File: config.mk
export PLATFORM = asap7
export DESIGN_NAME = ram_transfer_scalar_mul_flat
export DESIGN_NICKNAME = d
export VERILOG_FILES = /design/src/rtl/ram_transfer_scalar_mul_if.sv /design/src/rtl/ram_transfer_scalar_mul.sv /design/src/flat_wrapper.sv
export SDC_FILE = /design/constraint.sdc
export NUM_CORES = 1
export LEC_CHECK = 0
export BUFFER_PORTS_ARGS = -buffer_cell BUFx2_ASAP7_75t_R
export CORE_AREA = 1 1 35.2 35.4
export CORNER = TC
export CTS_CLUSTER_SIZE = 14
export DETAILED_ROUTE_END_ITERATION = 12
export DIE_AREA = 0 0 36.2 36.4
export HOLD_SLACK_MARGIN = 12.0
export PLACE_DENSITY_LB_ADDON = 0.12
export SLEW_MARGIN = 20
export SYNTH_ARGS = -nofsm -noshare
export SYNTH_HDL_FRONTEND = slang
export SYNTH_SLANG_ARGS = --single-unit
File: constraint.sdc
# times in ps, capacitances in fF
create_clock -name clk -period 310 [get_ports clk]
set_input_delay 46.5 -clock clk [delete_from_list [all_inputs] [get_ports clk]]
set_output_delay 46.5 -clock clk [all_outputs]
set_load 5 [all_outputs]
File: src/rtl/ram_transfer_scalar_mul_if.sv
// Bus bundle for the scalar-mul block-move engine: command inputs from the
// controller, both RAM ports, and the running/done status.
interface ram_transfer_scalar_mul_if #(
    parameter int DATA = 255,
    parameter int ADDR = 5
);
    logic            command_transfer;
    logic            read_write_command;
    logic [ADDR:0]   read_address;
    logic [ADDR:0]   write_address;
    logic [1:0]      no_of_chunks;
    logic            b_w;
    logic [ADDR:0]   b_adbus;
    logic [DATA:0]   b_data_in;
    logic [DATA:0]   b_data_out;
    logic            a_w;
    logic [ADDR:0]   a_adbus;
    logic [DATA:0]   a_data_in;
    logic [DATA:0]   a_data_out;
    logic            interupt_transfer;
    logic            transfer_running;

    modport slave (
        input  command_transfer, read_write_command, read_address, write_address,
               no_of_chunks, b_data_out, a_data_out,
        output b_w, b_adbus, b_data_in, a_w, a_adbus, a_data_in,
               interupt_transfer, transfer_running
    );

    modport master (
        output command_transfer, read_write_command, read_address, write_address,
               no_of_chunks, b_data_out, a_data_out,
        input  b_w, b_adbus, b_data_in, a_w, a_adbus, a_data_in,
               interupt_transfer, transfer_running
    );
endinterface

File: src/rtl/ram_transfer_scalar_mul.sv
// Block-move engine copying 1-3 words between outer (b) and inner (a) RAM ports.
// Define TRANSFER_PIPELINE_EN to overlap the read of word i+1 with the write of word i.
module ram_transfer_scalar_mul #(
    parameter int DATA = 255,
    parameter int ADDR = 5
) (
    input  logic                        clk,
    input  logic                        rst_n,
    ram_transfer_scalar_mul_if.slave    bus
);
    localparam int ADDR_W = ADDR + 1;

    localparam logic [1:0] S_IDLE  = 2'd0;
    localparam logic [1:0] S_READ  = 2'd1;  // sole active state in pipelined build
    localparam logic [1:0] S_DONE  = 2'd3;
`ifndef TRANSFER_PIPELINE_EN
    localparam logic [1:0] S_WRITE = 2'd2;
`endif

    logic [1:0]    state;
    logic          dir;     // 1: outer -> inner
    logic [ADDR:0] rbase;
    logic [ADDR:0] wbase;
    logic [1:0]    n;
    logic [1:0]    idx;
    logic          last;
    logic          rd_en, wr_en, running;
    logic [ADDR:0] rd_addr, wr_addr;

`ifdef TRANSFER_PIPELINE_EN
    // idx counts N+1 slots: reads in 0..N-1, writes trail by one in 1..N
    assign last    = (idx == n);
    assign running = (state == S_READ);
    assign rd_en   = running && (idx != n);
    assign wr_en   = running && (idx != 2'd0);
    assign rd_addr = rbase + ADDR_W'(idx);
    assign wr_addr = wbase + ADDR_W'(idx) - ADDR_W'(1);
`else
    assign last    = ({1'b0, idx} + 3'd1) >= {1'b0, n};
    assign running = (state == S_READ) || (state == S_WRITE);
    assign rd_en   = running;
    assign wr_en   = (state == S_WRITE);
    assign rd_addr = rbase + ADDR_W'(idx);
    assign wr_addr = wbase + ADDR_W'(idx);
`endif

    always_ff @(posedge clk or negedge rst_n) begin
        if (!rst_n) begin
            state <= S_IDLE;
            dir   <= 1'b0;
            rbase <= '0;
            wbase <= '0;
            n     <= '0;
            idx   <= '0;
        end else begin
            case (state)
                S_IDLE: begin
                    if (bus.command_transfer) begin
                        dir   <= bus.read_write_command;
                        rbase <= bus.read_address;
                        wbase <= bus.write_address;
                        n     <= bus.no_of_chunks;
                        idx   <= '0;
                        state <= (bus.no_of_chunks == 2'd0) ? S_DONE : S_READ;
                    end
                end
`ifdef TRANSFER_PIPELINE_EN
                S_READ: begin
                    if (last) state <= S_DONE;
                    else      idx   <= idx + 2'd1;
                end
`else
                S_READ:  state <= S_WRITE;
                S_WRITE: begin
                    if (last) begin
                        state <= S_DONE;
                    end else begin
                        idx   <= idx + 2'd1;
                        state <= S_READ;
                    end
                end
`endif
                S_DONE:  state <= S_IDLE;
                default: state <= S_IDLE;
            endcase
        end
    end

    // Destination data is the source RAM's registered output, passed straight through.
    always_comb begin
        bus.b_w       = wr_en & ~dir;
        bus.a_w       = wr_en & dir;
        bus.b_adbus   = '0;
        bus.a_adbus   = '0;
        if (dir) begin
            if (rd_en) bus.b_adbus = rd_addr;
            if (wr_en) bus.a_adbus = wr_addr;
        end else begin
            if (rd_en) bus.a_adbus = rd_addr;
            if (wr_en) bus.b_adbus = wr_addr;
        end
        bus.b_data_in = (wr_en & ~dir) ? bus.a_data_out : '0;
        bus.a_data_in = (wr_en & dir)  ? bus.b_data_out : '0;
        bus.transfer_running  = running;
        bus.interupt_transfer = (state == S_DONE);
    end
endmodule

File: src/flat_wrapper.sv
// flat-port wrapper written by rule: the top's interface ports become plain ports
module ram_transfer_scalar_mul_flat 
#(
    parameter int DATA = 255,
    parameter int ADDR = 5
)
  (clk, rst_n, bus_command_transfer, bus_read_write_command, bus_read_address, bus_write_address, bus_no_of_chunks, bus_b_data_out, bus_a_data_out, bus_b_w, bus_b_adbus, bus_b_data_in, bus_a_w, bus_a_adbus, bus_a_data_in, bus_interupt_transfer, bus_transfer_running);
  ram_transfer_scalar_mul_if #(.DATA(DATA), .ADDR(ADDR)) bus_i ();
  input  logic clk;
  input  logic rst_n;
  input wire logic [$bits(bus_i.command_transfer)-1:0] bus_command_transfer;
  input wire logic [$bits(bus_i.read_write_command)-1:0] bus_read_write_command;
  input wire logic [$bits(bus_i.read_address)-1:0] bus_read_address;
  input wire logic [$bits(bus_i.write_address)-1:0] bus_write_address;
  input wire logic [$bits(bus_i.no_of_chunks)-1:0] bus_no_of_chunks;
  input wire logic [$bits(bus_i.b_data_out)-1:0] bus_b_data_out;
  input wire logic [$bits(bus_i.a_data_out)-1:0] bus_a_data_out;
  output wire logic [$bits(bus_i.b_w)-1:0] bus_b_w;
  output wire logic [$bits(bus_i.b_adbus)-1:0] bus_b_adbus;
  output wire logic [$bits(bus_i.b_data_in)-1:0] bus_b_data_in;
  output wire logic [$bits(bus_i.a_w)-1:0] bus_a_w;
  output wire logic [$bits(bus_i.a_adbus)-1:0] bus_a_adbus;
  output wire logic [$bits(bus_i.a_data_in)-1:0] bus_a_data_in;
  output wire logic [$bits(bus_i.interupt_transfer)-1:0] bus_interupt_transfer;
  output wire logic [$bits(bus_i.transfer_running)-1:0] bus_transfer_running;
  assign bus_i.command_transfer = bus_command_transfer;
  assign bus_i.read_write_command = bus_read_write_command;
  assign bus_i.read_address = bus_read_address;
  assign bus_i.write_address = bus_write_address;
  assign bus_i.no_of_chunks = bus_no_of_chunks;
  assign bus_i.b_data_out = bus_b_data_out;
  assign bus_i.a_data_out = bus_a_data_out;
  assign bus_b_w = bus_i.b_w;
  assign bus_b_adbus = bus_i.b_adbus;
  assign bus_b_data_in = bus_i.b_data_in;
  assign bus_a_w = bus_i.a_w;
  assign bus_a_adbus = bus_i.a_adbus;
  assign bus_a_data_in = bus_i.a_data_in;
  assign bus_interupt_transfer = bus_i.interupt_transfer;
  assign bus_transfer_running = bus_i.transfer_running;
  ram_transfer_scalar_mul #(.DATA(DATA), .ADDR(ADDR)) u_core (.clk(clk), .rst_n(rst_n), .bus(bus_i));
endmodule
# After elaboration in Yosys (flattened, before gate mapping)
# Index checks and enable logic that the tools add are counted.
totals:
  register_bits: 19
  inputBits: 530
  out_inout_bits: 528
  wordCells: 38
op_classes:
  add_sub_neg: 4
  magnitude_cmp: 1
  eq_ne: 5
  n_mux: 13
  n_bitwise: 3
  reduce_logical: 6
op_table:
  columns: ["op", "count"]
  rows:
  - ["$mux 256", 2]
  - ["$mux 6", 4]
  - ["$add 6x2->6", 2]
  - ["$mux 2", 5]
  - ["$pmux 2 s4", 1]
  - ["$eq 2x2->1 const B", 2]
  - ["$logic_not 2->1", 2]
  - ["$ne 2x2->1 const B", 2]
  - ["$pmux 2 s2", 1]
  - ["$add 2x1->3 const B", 1]
  - ["$ge 3x2->1", 1]
  - ["$reduce_and 3->1", 1]
  - ["$add 2x1->2 const B", 1]
  - ["$and 1x1->1", 2]
  - ["$eq 2x1->1 const B", 1]
  - ["$reduce_and 2->1", 1]
  - ["$reduce_bool 2->1", 1]
  - ["$logic_or 1x1->1", 1]
  - ["$not 1->1", 1]

# Logic depth before layout (Yosys ltp)
# Gate-level depths: netlist of the first run.
depth:
  ltp_word: 4
  depth_mapped: 7
  mapped_depth_nobuf: 6

# Worst setup path before layout of the first run
# OpenSTA, ideal clock, no wires.
synth_path:
  path_type: "reg2out"
  start: "register u_core.idx[0]"
  end: "output port bus_a_adbus[5]"
  t_arrival_ps: 296.9
  required_time_ps: 263.5
  slack_ps: -33.4
  stages_incl_launch_ff: 8
  path_buffers: 1
  cell_sequence: "DFFASRHQNx1 BUFx2 OR2x2 FAx1 INVx2 OR4x1 XOR2x2 AO32x1"
synth_between:
  elab_chain_cells: 3
  word_cells_on_any_way: 5
  cone_classes: "2 x add/sub; 3 x mux"
synth_rtl:
  columns: ["element", "line_no", "text"]
  rows:
  - ["start, declared", "ram_transfer_scalar_mul.sv:25", "logic [1:0] idx;"]
  - ["start signal, assigned", "ram_transfer_scalar_mul.sv:78", "idx <= idx + 2'd1;"]
  - ["$add 6x2->6 (on tied branches)", "ram_transfer_scalar_mul.sv:43, ram_transfer_scalar_mul.sv:44", null]
  - ["$mux 6 (on tied branches)", "ram_transfer_scalar_mul.sv:99, ram_transfer_scalar_mul.sv:97", null]
  - ["$mux 6 (*)", "ram_transfer_scalar_mul.sv:95", "if (dir) begin"]
  - ["end, declared", "flat_wrapper.sv:22", "output wire logic [$bits(bus_i.a_adbus)-1:0] bus_a_adbus;"]
# Mark *: on every way between the ends. The rest lies on a longest branch, timed or not.

# Final worst setup path of the first run
# Same ends and word-level chain as after synthesis.

==> metrics.txt, run 1 <==
Synth async-reset ratio 100%; CTS Root Cell BUFx8; largest net degree at the start of global routing 66; Layout fillers 5107; Final #Nets 2408; status finished, violations left; sequential power share 4.0%; switching portion of total power 45.5%; pwr/cell area 18500 nW/um^2; Area Overhead vs Synth 176%; Final WS setup -75.9 ps; CTS H-tree lvls 1; # Max-Cap Violations 0; Post-Synthesis Cell Area 78.6 sq um; Setup TNS Final -23750 ps; Worst Hold Class in -> async; WP data required 264 ps; Crit Path Category reg -> out; post-route insts no fill 2193; Synth cell types 30; CTS tree built; Hold Vio Cnt, Final 0; dpl cells 2075; Rel. slew slack 69.8%; Critical Path End Type output port; Placeable Area 1170 sq um; residual DRC count 0; fraction of layout cells with a size suffix above 1 94.0%; die area 1320 sq um; CTS clk-pin slew, worst paths 17 ps; routability cong. 0.635; Initial Util 6.71%; Reg2Reg Depth 4; cells after synthesis 703; Top Ports 1058; port buffer count 1057; first drt pass iteration count 4; drt wl/cell 3.97 um; die height 36.4 um; CTS Sinks 19; ys flop type DFFASRHQNx1; clock power share 1.6%; Avg Inst Size Synth 0.112 sq um; final worst-path cycle share 124%; Synth Warn # 1; most frequent cells in the layout BUFx2, AND2x2, BUFx6f; register area share after synthesis 9.17%; vias in the first global route 11900; Num CTS Buffers 3; die width 36.2 um; global-route wire length before repair 10200 um; Clock Latency Late Sink 46 ps; CTS hold repair buffers 0; failing checks setup timing; Final setup viols 526; GRT overflow 0; most common cell after layout, fill and taps aside BUFx2; Final min period 386 ps; pins over their slew limit 0; RSZ-0062 raised after global routing yes; GRT Overall Usage 6.94%; Int Pwr 0.00218 W; Peak Freq 2590 MHz; Initial DRC Count 70; #FFs+latches synth 19; ANT nets after route 0; Leak 343 nW; final wirelength 8710 um; Worst Tran Pin Value 96.7 ps; crit-path max FO 3; Logic pwr share 94.5%; maximum clock insertion buffer count 2; CP Launch Type flop; antenna fix cells 0; DP Wirelength 7500 um; Setup Skew 1.78 ps; Via density 5.54; Via Count 12200; VDD IR max 0.00265 V; Core Rows 127; P_sw 0.00182 W; Worst EP arrival 339 ps; post-place setup slack -35.9 ps
[final timing paths]
path / from / to / slack [ps]
setup reg to reg: u_core.state[1]$_DFFE_PN0P_ / u_core.wbase[2]$_DFFE_PN0P_ / 85
setup / recovery: u_core.idx[0]$_DFFE_PN0P_ / bus_a_adbus[5] / -76
hold reg to reg: u_core.n[0]$_DFFE_PN0P_ / u_core.n[0]$_DFFE_PN0P_ / 77
hold / removal: rst_n / u_core.wbase[3]$_DFFE_PN0P_ / 12
min in group clk: bus_write_address[3] / u_core.wbase[3]$_DFFE_PN0P_ / 19
max in group asynchronous: rst_n / u_core.wbase[5]$_DFFE_PN0P_ / 276
[metrics by stage]
step           power [W]  cell area (sq um)  utilization, %  hold slack (ps)
6_report         0.00401                217            18.5             11.9
5_1_grt          0.00415                217            18.5             14.7
4_1_cts          0.00317                175            15.0             14.1
3_5_place_dp     0.00271                161            13.7             66.1
3_3_place_gp     0.00272                161            13.7             65.2
2_1_floorplan    0.00203               79.4               -             25.3
[critical path, cell delays in order, from the launching register on]
cell and delay [ps]:
DFFASRHQNx1 65, OR2x2 32, FAx1 38, INVx2 15
OR4x1 45, XOR2x2 31, AO32x2 40, BUFx6f 24
[sequential cells by signal, indices dropped and copies added, names as in the netlist]
name,count
u_core.rbase,6
u_core.wbase,6
u_core.idx,2
u_core.n,2
u_core.state,2
u_core.dir,1
[cell usage after synthesis, types with 2 or more instances]
cell,instances,area share [%]
AND2x2,416,46
AND2x4,101,19
AND3x1,7,0.78
AND3x4,3,0.78
AND4x1,4,0.52
AO21x1,24,2.7
AO21x2,4,0.52
AO31x2,2,0.59
AO32x1,4,0.59
BUFx12f,14,4.7
BUFx2,8,0.74
BUFx3,4,0.45
BUFx6f,37,6.9
DFFASRHQNx1,19,9.2
FAx1,2,0.52
INVx1,12,0.67
INVx2,2,0.15
NAND2x1,2,0.22
NOR2x1,17,1.9
OA211x2,2,0.30
OA21x2,3,0.39
OR2x2,2,0.22
OR3x1,2,0.22
OR4x1,2,0.26
XOR2x2,5,1.0
[cell type report]
class / instances / area (sq um) / area share, %
multi-input cells: 605 / 69.1 / 31.9
clock inverters: 1 / 0.0875 / 0.0404
well taps: 318 / 9.27 / 4.28
clock buffers: 3 / 0.525 / 0.242
tie cells: 19 / 0.831 / 0.383
inverters: 15 / 0.729 / 0.336
flip-flops and latches: 19 / 7.20 / 3.32
repair buffers: 1213 / 129 / 59.5
[kinds of logic after synthesis]
logic type | count (synthesis) | synth area share, %
flip-flops | 19 | 9.17
AO/OA/AOI/OAI | 41 | 5.42
AND/OR/NAND/NOR | 556 | 70.0
other | 1 | 0.0557
buffers and inverters | 78 | 13.6
XOR/XNOR | 6 | 1.22
adder cells (fa/ha/maj) | 2 | 0.520
[power groups by stage]
stage / logic, W / registers [W] / clock network, W
3_5_place_dp: 0.00255 / 0.000160 / 0
5_1_grt: 0.00393 / 0.000162 / 0.0000670
4_1_cts: 0.00294 / 0.000159 / 0.0000656
2_1_floorplan: 0.00187 / 0.000162 / 0
3_3_place_gp: 0.00256 / 0.000161 / 0
6_report: 0.00379 / 0.000158 / 0.0000635
[routing by layer]
metal,GRT usage (%),routed length (um),up-vias
M7,0,0,-
M6,0.0188,3,0
M5,7.10,1520,14
M4,6.20,1480,616
M3,10.1,2930,1331
M2,12.0,2790,5768
M1,-,-,4429
[timing repair]
| item | CTS | global route |
|---|---|---|
| pin swaps | 6 | 105 |
| cloned | 12 | 40 |
| endpoints found under the setup margin | 517 | 526 |
| setup buffers | 16 | 52 |
| resized for setup | 332 | 927 |
(Power assumes the default switching activity.)
==> run 2, diff against run 1 <==
- CORE_AREA: 1 1 35.2 35.4 -> 1 1 35.4 35.6
- DIE_AREA: 0 0 36.2 36.4 -> 0 0 36.4 36.6
- clock period: 310 -> 460 ps (I/O delays scaled with it)
==> run 2 against run 1 <==
The run now ends clean. Via count is 9.4% lower. Die area is 1.1% higher. Non-clock buffer count is 133 lower. Critical endpoint is now bus_b_data_in[23]. Highest routed layer is now M5.
==> metrics.txt, run 2 (synthesis results as in run 1) <==
Placeable Area 1180 sq um; M4 wire length 1440 um; CTS Sinks 19; Final WS setup 26.2 ps; Regs by FF count u_core.rbase x6, u_core.wbase x6; Multi-input gate area 60.6 sq um; ANT nets after route 0; Layout fillers 5135; CTS hold repair buffers 0; Peak Freq 2310 MHz; Setup Skew 3.87 ps; pwr/cell area 11200 nW/um^2; Critical Path End Type output port; maximum clock insertion buffer count 2; final wirelength 7470 um; CTS tree built; FF+latch area 7.20 sq um; vias in the first global route 11300; Via Count 11000; CP Launch Type flop; drt wl/cell 3.62 um; Clock Latency Late Sink 48 ps; sequential power share 6.3%; Final setup viols 0; final worst-path cycle share 94.3%; Rel. slew slack 60.8%; Core Rows 127; Area Overhead vs Synth 102%; total power 0.00177 W; CTS clk-pin slew, worst paths 21 ps; Post-CTS Resized 0; die height 36.6 um; Initial DRC Count 92; most common cell after layout, fill and taps aside BUFx2; CTS Root Cell BUFx8; post-route insts no fill 2060; # Max-Cap Violations 0; residual DRC count 0; hold slack 33.0 ps; Int Pwr 0.000771 W; CTS H-tree lvls 1; Hold Vio Cnt, Final 0; GRT overflow 0; Logic pwr share 91.3%; DP Wirelength 7020 um; switching portion of total power 56.6%; Leak 193 nW; Top Ports 1058; Worst Hold Class in -> async; Final #Nets 2275; fraction of layout cells with a size suffix above 1 93.3%; crit-path max FO 42; routability cong. 0.590; Final min period 434 ps; clock power share 2.5%; RSZ-0062 raised after global routing no; Initial Util 6.67%; P_sw 0.00100 W; Worst Tran Pin Value 125 ps; antenna fix cells 0; first drt pass iteration count 4; most frequent cells in the layout BUFx2, AND2x2, AND2x4; VDD IR max 0.00154 V; die width 36.4 um; Via density 5.35; uppermost layer routed M5; routed wl M3 2480 um; largest net degree at the start of global routing 70; WP data required 391 ps; dpl cells 2054; post-place setup slack 78.2 ps; Num CTS Buffers 3; pins over their slew limit 0; port buffer count 1057; status finished, final reports clean; Setup Buffers After CTS 0; Setup TNS Final 0 ps; M2 wire length 2040 um; GRT Overall Usage 6.30%; Crit Path Category reg -> out; Worst EP arrival 365 ps; global-route wire length before repair 9490 um; die area 1330 sq um
-- run 2: layout make-up --
type                    instances  share of cell area, %
well taps                     318                   5.83
clock inverters                 1                 0.0550
flip-flops and latches         19                   4.53
multi-input cells             605                   38.1
tie cells                      19                  0.523
repair buffers               1080                   50.2
inverters                      15                  0.449
clock buffers                   3                  0.330
-- run 2: power groups by stage --
| stage | sequential [W] | clock [W] | combinational, W |
|---|---|---|---|
| final | 0.000111 | 0.0000436 | 0.00162 |
| after CTS | 0.000115 | 0.0000452 | 0.00164 |
| after global routing | 0.000113 | 0.0000465 | 0.00169 |
| after global placement | 0.000116 | 0 | 0.00164 |
| after detailed placement | 0.000117 | 0 | 0.00164 |
| after floorplan | 0.000109 | 0 | 0.00126 |
-- run 2: final timing paths --
check | startpoint | end | slack (ps) | cells past startpoint
worst max-delay path | u_core.state[1]$_DFFE_PN0P_ | bus_b_data_in[23] | 26 | 6
worst min-delay path | rst_n | u_core.rbase[1]$_DFFE_PN0P_ | 33 | 1
worst max register to register | u_core.state[1]$_DFFE_PN0P_ | u_core.wbase[2]$_DFFE_PN0P_ | 238 | 3
worst min register to register | u_core.n[1]$_DFFE_PN0P_ | u_core.n[1]$_DFFE_PN0P_ | 77 | 2
max in group asynchronous | rst_n | u_core.rbase[2]$_DFFE_PN0P_ | 403 | 1
min in group clk | bus_read_write_command | u_core.dir$_DFFE_PN0P_ | 41 | 2
-- run 2: through the flow --
step / instance area (sq um) / util [%]
after detailed placement: 158 / 13.4
after floorplan: 79.3 / -
after global placement: 158 / 13.4
after global routing: 159 / 13.5
final: 159 / 13.5
after CTS: 159 / 13.5
-- run 2: routing by layer --
metal | track usage (%) | vias to the layer above
M7 | 0 | -
M1 | - | 4164
M5 | 7.35 | 0
M2 | 9.42 | 4969
M3 | 9.47 | 1277
M4 | 5.99 | 604
M6 | 0 | 0
-- run 2: worst max-delay path, stage by stage, from the launching register on --
cell and delay, ps:
DFFASRHQNx1 87, INVx3 23, AND3x4 47, BUFx3 41, BUFx6f 36, AND2x2 31
BUFx2 27
